<file path="src/rtl/uart_tx_pkg.sv">
// uart_tx_pkg: register offsets, CTRL/STATUS bit positions and FSM encoding for uart_tx_dev
package uart_tx_pkg;
  localparam logic [1:0] REG_CTRL   = 2'd0;
  localparam logic [1:0] REG_STATUS = 2'd1;
  localparam logic [1:0] REG_DATA   = 2'd2;
  localparam logic [1:0] REG_DIV    = 2'd3;
  localparam int CTRL_EN   = 0;
  localparam int CTRL_IE   = 1;
  localparam int ST_EMPTY  = 0;
  localparam int ST_FULL   = 1;
  localparam int ST_BUSY   = 2;
  localparam int ST_OVF    = 3;
  localparam int ST_CNT_LO = 4;
  typedef enum logic [1:0] {S_IDLE, S_START, S_DATA, S_STOP} tx_state_t;
endpackage

</file>
<file path="src/rtl/uart_tx_dev_if.sv">
// uart_tx_dev_if: bridge-side bus of the UART transmitter
//   Addr : word address (only [1:0] decoded)   WE : full-word write strobe
//   Din  : write data                          Dout : combinational read data
//   IRQ  : level interrupt request
interface uart_tx_dev_if;
  logic [29:0] Addr;
  logic        WE;
  logic [31:0] Din;
  logic [31:0] Dout;
  logic        IRQ;
  modport master (output Addr, WE, Din, input Dout, IRQ);
  modport slave (input Addr, WE, Din, output Dout, IRQ);
endinterface

</file>
<file path="src/rtl/tx_fifo.sv">
// tx_fifo: 8-bit synchronous FIFO with asynchronous clear
//   clk, reset : clock, async active-high clear
//   push, din  : write strobe and byte (caller guarantees not full unless popping)
//   pop, dout  : read strobe and head byte (caller guarantees not empty)
//   full, empty, count : occupancy
module tx_fifo #(
  parameter int DEPTH = 8
) (
  input  logic                   clk,
  input  logic                   reset,
  input  logic                   push,
  input  logic                   pop,
  input  logic [7:0]             din,
  output logic [7:0]             dout,
  output logic                   full,
  output logic                   empty,
  output logic [$clog2(DEPTH):0] count
);
  localparam int AW = $clog2(DEPTH);
  logic [7:0]    mem [DEPTH];
  logic [AW-1:0] wp, rp;
  always_ff @(posedge clk)
    if (push) mem[wp] <= din;
  always_ff @(posedge clk or posedge reset)
    if (reset) begin
      wp    <= '0;
      rp    <= '0;
      count <= '0;
    end else begin
      if (push) wp <= wp + 1'b1;
      if (pop) rp <= rp + 1'b1;
      count <= (push & ~pop) ? count + 1'b1 : (pop & ~push) ? count - 1'b1 : count;
    end
  assign full  = count == (AW+1)'(DEPTH);
  assign empty = count == '0;
  assign dout  = mem[rp];
endmodule

</file>
<file path="src/rtl/uart_tx_dev.sv">
// uart_tx_dev: memory-mapped 8N1 UART transmitter with TX FIFO and level IRQ
//   clk, reset : clock, async active-high reset
//   bus        : bridge responder (Addr/WE/Din in, Dout/IRQ out)
//   tx         : serial line, idles high
module uart_tx_dev
  import uart_tx_pkg::*;
#(
  parameter int          FIFO_DEPTH = 8,
  parameter logic [15:0] DIV_RESET  = 16'd433
) (
  input  logic          clk,
  input  logic          reset,
  uart_tx_dev_if.slave  bus,
  output logic          tx
);
  localparam int CW = $clog2(FIFO_DEPTH) + 1;
  tx_state_t     state, state_n;
  logic          en, ie, ovf, irq;
  logic [15:0]   div, div_l, tmr;
  logic [2:0]    idx;
  logic [7:0]    shift;
  logic [7:0]    f_dout;
  logic          f_full, f_empty;
  logic [CW-1:0] f_cnt;
  logic [31:0]   cnt32;
  logic [3:0]    cnt4;
  logic [1:0]    a;
  logic          wr_ctrl, wr_status, wr_data, wr_div;
  logic          push, pop, tick, busy;
  logic          unused_ok;
  assign a         = bus.Addr[1:0];
  assign wr_ctrl   = bus.WE & (a == REG_CTRL);
  assign wr_status = bus.WE & (a == REG_STATUS);
  assign wr_data   = bus.WE & (a == REG_DATA);
  assign wr_div    = bus.WE & (a == REG_DIV);
  assign unused_ok = ^{bus.Addr[29:2], bus.Din[31:16]};
  assign tick = tmr == '0;
  assign busy = state != S_IDLE;
  // a full FIFO still takes a byte when the head leaves in the same cycle
  assign push = wr_data & (~f_full | pop);
  tx_fifo #(.DEPTH(FIFO_DEPTH)) u_fifo (
    .clk   (clk),
    .reset (reset),
    .push  (push),
    .pop   (pop),
    .din   (bus.Din[7:0]),
    .dout  (f_dout),
    .full  (f_full),
    .empty (f_empty),
    .count (f_cnt)
  );
  always_ff @(posedge clk or posedge reset)
    if (reset) state <= S_IDLE;
    else state <= state_n;
  always_comb begin
    state_n = state;
    pop     = 1'b0;
    unique case (state)
      S_IDLE: begin
        pop     = en & ~f_empty;
        state_n = pop ? S_START : S_IDLE;
      end
      S_START: state_n = tick ? S_DATA : S_START;
      S_DATA:  state_n = (tick && idx == 3'd7) ? S_STOP : S_DATA;
      S_STOP:  state_n = tick ? S_IDLE : S_STOP;
      default: state_n = S_IDLE;
    endcase
  end
  // the bit timer counts the latched divisor down to zero, so each bit lasts div_l+1 cycles
  always_ff @(posedge clk or posedge reset)
    if (reset) begin
      en    <= 1'b0;
      ie    <= 1'b0;
      ovf   <= 1'b0;
      irq   <= 1'b0;
      div   <= DIV_RESET;
      div_l <= DIV_RESET;
      tmr   <= '0;
      idx   <= '0;
      shift <= '0;
    end else begin
      irq <= ie & f_empty & ~busy;
      if (wr_ctrl) begin
        en <= bus.Din[CTRL_EN];
        ie <= bus.Din[CTRL_IE];
      end
      if (wr_div) div <= bus.Din[15:0];
      if (wr_status) ovf <= 1'b0;
      else if (wr_data && !push) ovf <= 1'b1;
      if (pop) begin
        shift <= f_dout;
        div_l <= div;
        tmr   <= div;
        idx   <= '0;
      end else if (busy) begin
        tmr <= tick ? div_l : tmr - 1'b1;
        if (tick && state == S_DATA) begin
          shift <= shift >> 1;
          idx   <= idx + 1'b1;
        end
      end
    end
  assign tx    = (state == S_START) ? 1'b0 : (state == S_DATA) ? shift[0] : 1'b1;
  assign cnt32 = 32'(f_cnt);
  assign cnt4  = (cnt32 > 32'd15) ? 4'hF : cnt32[3:0];
  assign bus.IRQ  = irq;
  assign bus.Dout = (a == REG_CTRL)   ? {30'b0, ie, en} :
                    (a == REG_STATUS) ? {24'b0, cnt4, ovf, busy, f_full, f_empty} :
                    (a == REG_DIV)    ? {16'b0, div} : 32'b0;
endmodule
</file>
<file path="src/flat_wrapper.sv">
// flat-port wrapper written by rule: the top's interface ports become plain ports
module uart_tx_dev_flat import uart_tx_pkg::*;
#(
  parameter int          FIFO_DEPTH = 8,
  parameter logic [15:0] DIV_RESET  = 16'd433
)
  (clk, reset, tx, bus_Addr, bus_WE, bus_Din, bus_Dout, bus_IRQ);
  uart_tx_dev_if bus_i ();
  input  logic clk;
  input  logic reset;
  output logic tx;
  input wire logic [$bits(bus_i.Addr)-1:0] bus_Addr;
  input wire logic [$bits(bus_i.WE)-1:0] bus_WE;
  input wire logic [$bits(bus_i.Din)-1:0] bus_Din;
  output wire logic [$bits(bus_i.Dout)-1:0] bus_Dout;
  output wire logic [$bits(bus_i.IRQ)-1:0] bus_IRQ;
  assign bus_i.Addr = bus_Addr;
  assign bus_i.WE = bus_WE;
  assign bus_i.Din = bus_Din;
  assign bus_Dout = bus_i.Dout;
  assign bus_IRQ = bus_i.IRQ;
  uart_tx_dev #(.FIFO_DEPTH(FIFO_DEPTH), .DIV_RESET(DIV_RESET)) u_core (.clk(clk), .reset(reset), .bus(bus_i), .tx(tx));
endmodule
</file>
<file path="config.mk">
export PLATFORM = ihp-sg13g2
export DESIGN_NAME = uart_tx_dev_flat
export DESIGN_NICKNAME = d
export VERILOG_FILES = /design/src/rtl/uart_tx_pkg.sv /design/src/rtl/uart_tx_dev_if.sv /design/src/rtl/tx_fifo.sv /design/src/rtl/uart_tx_dev.sv /design/src/flat_wrapper.sv
export SDC_FILE = /design/constraint.sdc
export NUM_CORES = 1
export LEC_CHECK = 0
export BUFFER_PORTS_ARGS = -buffer_cell sg13g2_buf_4
export CORE_ASPECT_RATIO = 1.2
export CORE_MARGIN = 20
export CORE_UTILIZATION = 50
export DETAILED_ROUTE_END_ITERATION = 10
export PLACE_DENSITY = 0.72
export REMOVE_ABC_BUFFERS = 1
export SLEW_MARGIN = 40
export SYNTH_ARGS = -nofsm -noshare
export SYNTH_HDL_FRONTEND = slang
export SYNTH_SLANG_ARGS = --single-unit
</file>
<file path="constraint.sdc">
create_clock -name clk -period 1.9 [get_ports clk]
set_input_delay 0.095 -clock clk [delete_from_list [all_inputs] [get_ports clk]]
set_output_delay 0.095 -clock clk [all_outputs]
set_load 0.005 [all_outputs]
</file>
==> summary.txt, run 1 <==
STA
  • Final setup margin: 214.2 ps
  • Setup TNS: 0 ps
  • RSZ-0062 raised after global routing: no
  • Least-Margin Pin Slew: 428.3 ps
  • Fmax: 0.5932 GHz
  • Fin. Hold Viols: 0
  • Max-fanout violation count: 1
  • Slew margin rel.: 82.92%
  • Fin crit share: 88.72%
  • Final Max Slew Viols: 0
  • Hold Slack: 39.20 ps
  • Final setup fails: 0
  • Clock skew: 7.128 ps
  • Crit path time final: 1686 ps

CTS
  • Setup Fix Bufs, Post-CTS: 0
  • Clock root cell: buf_8
  • TritonCTS Sinks: 139
  • CTS tree: done
  • H-Tree Depth: 5
  • Max Root-Sink Buffers: 3
  • Clk Latency, worst-skew pair: 360 ps
  • Clk pin slew, worst setup/hold paths: 30 ps
  • CTS Buf Count: 49

Worst setup path
  • CP Launch Type: flop
  • Largest stage delay on the critical path: 470 ps
  • Worst reg-to-reg path cell count: 5
  • Worst Path Required: 2130 ps
  • Worst Path Class, Setup: reg -> reg
  • Crit-path slowest cell: nand4_1
  • Crit-path cells: nor4_1, nand4_1, buf_1, o21ai_1, a22oi_1
  • Critical path arrival: 1910 ps
  • Crit end category: flop
  • Crit-path max FO: 8

Finish
  • Highest-count cells in the layout ignoring fill and taps: dfrbpq_1 (139), mux2_1 (100), buf_1 (67)
  • Commonest non-fill, non-tap cell in the layout: dfrbpq_1
  • Share of cells above drive strength 1: 11.77%
  • Diode count: 0
  • Filler instances: 1194
  • Seq. cell area: 0.006809 sq mm
  • Final net count: 880
  • Non-Filler Cell Area, Final: 0.01566 sq mm
  • Layout Area Growth over Synthesis: 22.05%
  • Area of the multi-input gates: 0.005216 sq mm

GRT
  • Vias in the first global route: 5420
  • Tot GR Track Use: 7.865%
  • Initial antenna violation count: 0
  • First-pass GRT wire length: 36.37 mm
  • Total grt overflow: 0
  • Maximum number of pins on one net before global-route repair: 17

Floorplanning
  • Die area: 0.04012 sq mm
  • Core area: 0.02482 sq mm
  • Initial core utilization: 51.68%
  • Taps Inserted: 0
  • Die Wd: 186.2 um
  • Io pins: 99
  • Die Ht: 215.5 um
  • # rows: 45

Yosys
  • Register area share after synthesis: 53.09%
  • Synthesized area per cell: 20.17 sq um
  • Post-synthesis cell type count: 35
  • Synth Flop Type: dfrbpq_1
  • Mapped Area: 0.01283 sq mm
  • Post-Synthesis Cells: 636
  • Synth warn: 1
  • Seq cells post-synth: 139

Pwr
  • Total Power: 11.21 mW
  • Leak: 691.8 nW
  • Peak VDD IR: 10160 uV
  • Pwr/cell area: 715.9 mW/mm^2

Place
  • Post-DP HPWL: 17.16 mm
  • Placer Congestion: 0.4711
  • Post-place setup slack: 254.5 ps
  • IO buf count: 38
  • Cell Area, Placed: 0.01380 sq mm

Routing
  • Residual DRC: 0
  • Via count: 5168
  • Drt wl/cell: 28.09 um
  • Final WL: 23.15 mm
  • Drt first pass iters: 6
  • ANT nets after route: 0
  • DR vias/cell: 6.272
  • Drt first-iter violations: 244

Job
  • # Max-Cap Violations: 0

Worst hold path
  • Worst hold path class: in -> reg
  • WHS Path Cells: 5

Status
  • Status: finished with violations
  • Failing checks: max-fanout violations
-- path summary, 6_finish.rpt --
kind | start | end | slack (ps)
hold / removal | bus_WE | u_core.en$_DFFE_PP0P_ | 40
setup / recovery | u_core.tmr[0]$_DFFE_PP0P_ | u_core.shift[2]$_DFFE_PP0P_ | 210
hold reg to reg | u_core.div[7]$_DFFE_PP1P_ | u_core.div[7]$_DFFE_PP1P_ | 300
max in group asynchronous | reset | u_core.div_l[8]$_DFFE_PP1P_ | 1220
setup reg to reg | u_core.tmr[0]$_DFFE_PP0P_ | u_core.shift[2]$_DFFE_PP0P_ | 210
min in group asynchronous | reset | u_core.div_l[4]$_DFFE_PP1P_ | 190
-- where the power goes --
part           internal [mW]  switching [mW]  total, mW
registers               5.31           0.523       5.83
logic                   1.08           0.751       1.83
clock network           2.51            1.04       3.55
total                   8.89            2.32       11.2
-- logic make-up (layout without fill, tap and decap cells) --
family	count (synthesis)	in the layout	share of synthesized area, %
and+or+nand+nor	157	157	11.56
DFF	139	139	53.09
muxes	116	116	18.90
AOI/OAI and AO/OA	114	114	8.851
buffers and inverters	96	206	6.139
xor gates and xnor gates	12	12	1.358
other	2	80	0.1132
-- sequential cells by signal, indices dropped and copies added (netlist names) --
name / flops
u_core.u_fifo.mem: 64
u_core.div: 16
u_core.div_l: 16
u_core.tmr: 16
u_core.shift: 8
u_core.u_fifo.count: 4
u_core.idx: 3
u_core.u_fifo.rp: 3
u_core.u_fifo.wp: 3
u_core.state: 2
u_core.bus.IRQ: 1
u_core.en: 1
u_core.ie: 1
u_core.ovf: 1
-- cell usage after synthesis, drive strengths merged (4+ instances only) --
| master | instances | area (sq um) |
|---|---|---|
| mux2 | 100 | 1814 |
| inv | 18 | 97.98 |
| or3 | 4 | 50.80 |
| xnor2 | 10 | 145.2 |
| and2 | 29 | 263.1 |
| nor4 | 9 | 130.6 |
| dfrbpq | 139 | 6809 |
| a22oi | 12 | 130.2 |
| buf | 78 | 689.5 |
| a21oi | 23 | 208.7 |
| mux4 | 16 | 609.6 |
| nand4 | 5 | 54.43 |
| and4 | 4 | 58.06 |
| a21o | 7 | 88.91 |
| nand2b | 11 | 99.79 |
| and3 | 5 | 63.50 |
| nand2 | 28 | 206.8 |
| a221oi | 10 | 145.2 |
| nand3 | 15 | 136.1 |
| nor2 | 22 | 159.7 |
| o21ai | 62 | 562.5 |
| or4 | 4 | 58.06 |
| nor3 | 14 | 134.3 |
-- routing by layer --
layer / up-vias / track usage, % / wire length (um)
Metal1: 2659 / - / -
Metal5: - / 0 / 50
Metal4: 5 / 0.2363 / 884
Metal2: 2373 / 20.71 / 12680
Metal3: 131 / 11.55 / 9534
-- repair_timing --
action                    4_1_cts  5_1_grt
hold buffers                   18        0
gates resized for setup         0        0
hold endpoints to repair       24        0
-- stage by stage --
stage                     cells  utilization, %
after floorplan             636               -
after global placement      746           55.59
after detailed placement    746           55.59
after CTS                   824           63.08
after global routing        824           63.08
final                       824           63.08
-- cell type report --
type | instances | area share [%]
clock inverter | 11 | 0.3824
inverter | 18 | 0.6258
clock buffer | 49 | 9.607
multi-input combinational | 399 | 33.32
timing repair buffer | 128 | 8.865
tie | 80 | 3.708
sequential | 139 | 43.49
-- critical path: cells and delay by family, from the launching register on --
kind | cells | cell delay (ps)
DFF | 1 | 230
buffers and inverters | 1 | 230
AOI/OAI and AO/OA | 2 | 220
and+or+nand+nor | 2 | 880
Note: power is estimated with default switching activity, not from simulation.
==> run 2: changes to the inputs <==
- CORE_ASPECT_RATIO: 1.2 -> 0.6
==> run 2 against run 1 <==
  * The flow still finishes with violations (max-fanout violations)
  * Sequential power hardly changed
  * First-iteration DRC count is 30% higher
  * Register-to-register slack better by 120 ps
  * Total power is 0.52% higher
  * Clock-buffer cell count stayed put
  * Worst hold slack better by 9.9 ps
  * Sequential cell count stayed put
  * Critical endpoint is now bus_Dout[2]
  * Sequential share of layout area is 0.23 points lower
==> summary.txt, run 2 (synthesis results as in run 1) <==
Floorplanning
  • Die Ht: 164.1 um
  • Taps Inserted: 0
  • Die area: 0.04049 sq mm
  • # rows: 32
  • Initial core utilization: 51.38%
  • Io pins: 99
  • Core area: 0.02497 sq mm
  • Die Wd: 246.8 um

Worst setup path
  • Critical path arrival: 1560 ps
  • CP bufs+invs: 4
  • Largest stage delay on the critical path: 230 ps
  • Crit end category: output pin
  • Crit-path max FO: 8
  • Worst Path Class, Setup: reg -> out
  • Crit-path slowest cell: dfrbpq_1
  • CP Launch Type: flop
  • CP dominant cell by count: buf_1
  • Top cell family by delay on the critical path: buffers and inverters
  • Worst Path Required: 1800 ps
  • Crit-path cells: nor2_1, buf_1, buf_1, buf_1, o21ai_1, and2_1, buf_4

CTS
  • TritonCTS Sinks: 139
  • Clk pin slew, worst setup/hold paths: 30 ps
  • Post-CTS Resized: 0
  • Max Root-Sink Buffers: 3
  • CTS Buf Count: 49
  • Clk Latency, worst-skew pair: 370 ps
  • CTS tree: done
  • Clock root cell: buf_8
  • H-Tree Depth: 5
  • Setup Fix Bufs, Post-CTS: 0

GRT
  • GRT Max-Usage Layer: Metal2
  • First-pass GRT wire length: 37.76 mm
  • Vias in the first global route: 5541
  • Maximum number of pins on one net before global-route repair: 17
  • Tot GR Track Use: 7.991%
  • Total grt overflow: 0
  • Metal2 usage: 18.23%
  • Initial antenna violation count: 0
  • Metal4 Track Usage GR: 0.01115%
  • GR Layer Usage Metal3: 14.19%

STA
  • Final Max Slew Viols: 0
  • Fin. Hold Viols: 0
  • Crit path time final: 1656 ps
  • Fmax: 0.6040 GHz
  • Fin crit share: 87.15%
  • Final setup fails: 0
  • Max-fanout violation count: 1
  • Slew margin rel.: 83.48%
  • Hold Slack: 49.11 ps
  • Least-Margin Pin Slew: 414.3 ps
  • RSZ-0062 raised after global routing: no
  • Clock skew: 6.104 ps

Routing
  • Via count: 5212
  • Drt first-iter violations: 317
  • Drt wl/cell: 28.78 um
  • ANT nets after route: 0
  • Drt first pass iters: 4
  • Residual DRC: 0
  • Final WL: 24.00 mm
  • DR vias/cell: 6.249

Pwr
  • Net switching power: 2.371 mW
  • Logic pwr share: 16.5%
  • Clock share of power: 31.7%
  • Internal power: 8.895 mW
  • Reg power frac: 51.8%
  • Total Power: 11.27 mW
  • Leak: 703.1 nW
  • Switching Fraction: 21.05%
  • Peak VDD IR: 9436 uV
  • Pwr/cell area: 715.8 mW/mm^2

Place
  • IO buf count: 38
  • Placer Congestion: 0.5179
  • Post-DP HPWL: 17.69 mm
  • Cell Area, Placed: 0.01390 sq mm

Status
  • Status: finished with violations
  • Failing checks: max-fanout violations

Finish
  • Commonest non-fill, non-tap cell in the layout: dfrbpq_1
  • Share of cells above drive strength 1: 11.75%
  • Seq. cell area: 0.006809 sq mm
  • Filler instances: 1159
  • Biggest register: u_core.u_fifo.mem
  • Final net count: 890
  • Layout Area Growth over Synthesis: 22.70%
  • Non-Filler Cell Area, Final: 0.01574 sq mm
  • Diode count: 0
  • Layout Utilization: 63.05%
  • Max reg flops: 64
  • Area of the multi-input gates: 0.005216 sq mm
  • Highest-count cells in the layout ignoring fill and taps: dfrbpq_1 (139), mux2_1 (100), buf_1 (77)

Worst hold path
  • Worst hold path class: in -> reg

Job
  • # Max-Cap Violations: 0
==> run 2: cell types whose count changed in the layout (fill, tap and decap cells not counted), sizes merged <==
cell,change
buf,+11
dlygate4sd3,-1
==> run 2: layout make-up <==
type	count	share of cell area, %
tie cells	80	3.689
inverters	18	0.6225
multi-input cells	399	33.14
repair buffers	138	9.349
clock buffers	49	9.556
flip-flops and latches	139	43.26
clock inverters	11	0.3804
==> run 2: path summary, 6_finish.rpt <==
kind / slack, ps / start / cells past startpoint / endpoint
max: 240 / u_core.state[0]$_DFF_PP0_ / 7 / bus_Dout[2]
min: 50 / bus_Addr[1] / 4 / u_core.u_fifo.wp[0]$_DFFE_PP0P_
max reg2reg: 330 / u_core.u_fifo.count[0]$_DFFE_PP0P_ / 5 / u_core.u_fifo.mem[3][6]$_DFFE_PP_
min reg2reg: 300 / u_core.div_l[7]$_DFFE_PP1P_ / 2 / u_core.div_l[7]$_DFFE_PP1P_
max in group asynchronous: 1270 / reset / 4 / u_core.idx[2]$_DFFE_PP0P_
min in group asynchronous: 80 / reset / 2 / u_core.div[9]$_DFFE_PP0P_
==> run 2: layer usage <==
metal | vias up | wire length, um
Metal3 | 93 | 11760
Metal1 | 2680 | -
Metal2 | 2439 | 11840
Metal4 | 0 | 399
Metal5 | - | 0
==> run 2: through the flow <==
| step | instances | setup slack, ps | setup TNS (ps) |
|---|---|---|---|
| finish | 834 | 244.2 | 0 |
| global route | 834 | 46.62 | 0 |
| CTS | 834 | 164.3 | 0 |
| detailed placement | 757 | 345.6 | 0 |
| global placement | 757 | 382.4 | 0 |
| floorplan | 636 | -609.8 | -7456 |
==> run 2: worst register-to-register path, stage by stage (launching register included) <==
cell and delay [ps]:
dfrbpq_1 250, nor3_1 290, nand2_2 210, o21ai_1 180, buf_1 290, mux2_1 230
==> run 2: power by group through the flow <==
stage,sequential (mW),combinational (mW),clock (mW)
after global placement,5.82,1.75,0
final,5.83,1.86,3.57
after floorplan,5.74,1.33,0
after global routing,5.92,2.02,3.74
after CTS,5.83,1.85,3.59
after detailed placement,5.86,1.81,0
==> run 2: what timing repair did <==
item,CTS,global route
hold buffers,17,0
setup endpoints to repair,0,0
endpoints found under the hold margin,24,0
==> run 3: changes to the inputs <==
- CORE_UTILIZATION: 50 -> 58
- CTS_CLUSTER_SIZE: default -> 6
- PLACE_DENSITY: 0.72 -> 0.82
==> run 3 against run 2 <==
  * The run still ends with max-fanout violations unresolved
  * Critical endpoint unchanged
  * Critical path type unchanged
  * Global-route usage grew 1.4 points
  * Sequential share of layout area up 0.11 points
  * Sequential cell count is the same
  * Via count grew 4.1%
  * Clock-buffer cell count unchanged
  * Total power increased by 0.91%
  * Sequential power increased by 0.7%
  * Highest routed layer is now Metal5
==> summary.txt, run 3 (synthesis results as in run 1) <==
Status
  • Status: finished with violations
  • Failing checks: max-fanout violations

Routing
  • DR vias/cell: 6.528
  • ANT nets after route: 0
  • Via count: 5425
  • Drt first pass iters: 5
  • Residual DRC: 0
  • Drt wl/cell: 30.52 um
  • Final WL: 25.36 mm
  • Drt first-iter violations: 344

STA
  • Slew margin rel.: 82.81%
  • Fmax: 0.5947 GHz
  • Least-Margin Pin Slew: 431.1 ps
  • Final setup margin: 218.3 ps
  • Crit path time final: 1682 ps
  • RSZ-0062 raised after global routing: no
  • Fin. Hold Viols: 0
  • Clock skew: 7.722 ps
  • Final setup fails: 0
  • Max-fanout violation count: 1
  • Fin crit share: 88.51%
  • Final Max Slew Viols: 0

Place
  • Placer Congestion: 0.5253
  • Post-DP HPWL: 17.98 mm
  • Post-place setup slack: 337.3 ps
  • IO buf count: 38

Worst setup path
  • CP bufs+invs: 4
  • Worst Path Class, Setup: reg -> out
  • Crit-path slowest cell: dfrbpq_1
  • Crit end category: output pin
  • Largest stage delay on the critical path: 240 ps
  • Top cell family by delay on the critical path: buffers and inverters
  • Critical path arrival: 1590 ps
  • CP Launch Type: flop
  • CP dominant cell by count: buf_1
  • Worst Path Required: 1800 ps
  • Crit-path max FO: 8
  • Crit-path cells: nor2_1, buf_1, buf_1, buf_1, o21ai_1, and2_1, buf_4

GRT
  • Total grt overflow: 0
  • Maximum number of pins on one net before global-route repair: 17
  • Vias in the first global route: 5623
  • Tot GR Track Use: 9.402%
  • Initial antenna violation count: 0
  • First-pass GRT wire length: 39.76 mm

CTS
  • CTS tree: done
  • Clk Latency, worst-skew pair: 370 ps
  • Clk pin slew, worst setup/hold paths: 20 ps
  • TritonCTS Sinks: 139
  • H-Tree Depth: 5
  • Post-CTS Resized: 0
  • CTS Buf Count: 49
  • Max Root-Sink Buffers: 3
  • Clock root cell: buf_8

Finish
  • Commonest non-fill, non-tap cell in the layout: dfrbpq_1
  • Final net count: 887
  • Diode count: 0
  • Max reg flops: 64
  • Biggest register: u_core.u_fifo.mem
  • Layout Area Growth over Synthesis: 22.39%
  • Share of cells above drive strength 1: 11.31%
  • Layout Utilization: 74.78%
  • Filler instances: 772
  • Highest-count cells in the layout ignoring fill and taps: dfrbpq_1 (139), mux2_1 (100), buf_1 (76)

Floorplanning
  • Taps Inserted: 0
  • Die Ht: 155.2 um
  • Die area: 0.03600 sq mm
  • Initial core utilization: 61.10%
  • # rows: 29
  • Core area: 0.02099 sq mm
  • Io pins: 99
  • Die Wd: 232.0 um

Pwr
  • Peak VDD IR: 8950 uV
  • Total Power: 11.37 mW
  • Pwr/cell area: 724.2 mW/mm^2
  • Leak: 474.4 nW

Job
  • # Max-Cap Violations: 0

Worst hold path
  • Worst hold path class: in -> reg
==> run 3: metal layers <==
metal	part of all wire, %	wire, um	vias up	track usage (%)
Metal5	0.33	83	-	0
Metal4	3.3	844	8	0.2719
Metal3	47	11870	193	15.82
Metal1	-	-	2672	-
Metal2	50	12560	2552	22.31
==> run 3: through the flow <==
stage | hold WS, ps | instance area [sq um] | TNS [ps] | instances
after floorplan | 176.3 | 12700 | -7456 | 636
after global placement | 250.4 | 13830 | 0 | 752
after detailed placement | 252.9 | 13830 | 0 | 752
after CTS | 7.142 | 15700 | 0 | 831
after global routing | 17.98 | 15700 | 0 | 831
final | 30.03 | 15700 | 0 | 831
==> run 3: tightest hold or removal path: cells and delay by family <==
family	cells	cell delay (ps)
buffers and inverters	1	90
muxes	1	90
and+or+nand+nor	1	60
==> run 3: where the power goes <==
part | total, mW | internal [mW] | switching [mW]
sequential | 5.87 | 5.31 | 0.562
clock | 3.61 | 2.51 | 1.10
combinational | 1.89 | 1.08 | 0.813
==> run 3: worst paths after layout <==
path	from	endpoint	slack, ps	cells after the start
worst max register to register	u_core.tmr[0]$_DFFE_PP0P_	u_core.tmr[8]$_DFFE_PP0P_	290	5
worst min-delay path	bus_Addr[1]	u_core.ie$_DFFE_PP0P_	30	3
min in group asynchronous	reset	u_core.tmr[10]$_DFFE_PP0P_	130	2
worst max-delay path	u_core.state[0]$_DFF_PP0_	bus_Dout[2]	220	7
worst min register to register	u_core.ie$_DFFE_PP0P_	u_core.bus.IRQ$_DFF_PP0_	310	1
max in group asynchronous	reset	u_core.div[1]$_DFFE_PP0P_	1170	4
==> run 3: layout make-up <==
type / instances / area (sq um) / area share, %
inverter: 18 / 97.98 / 0.6241
clock buffer: 49 / 1504 / 9.581
timing repair buffer: 135 / 1432 / 9.118
tie: 80 / 580.6 / 3.698
clock inverter: 11 / 59.88 / 0.3814
sequential: 139 / 6809 / 43.37
multi-input combinational: 399 / 5216 / 33.23
==> run 3: repair_timing <==
action | 4_1_cts | 5_1_grt
hold buffers | 19 | 0
setup buffers | 0 | 0
endpoints found under the hold margin | 21 | 0
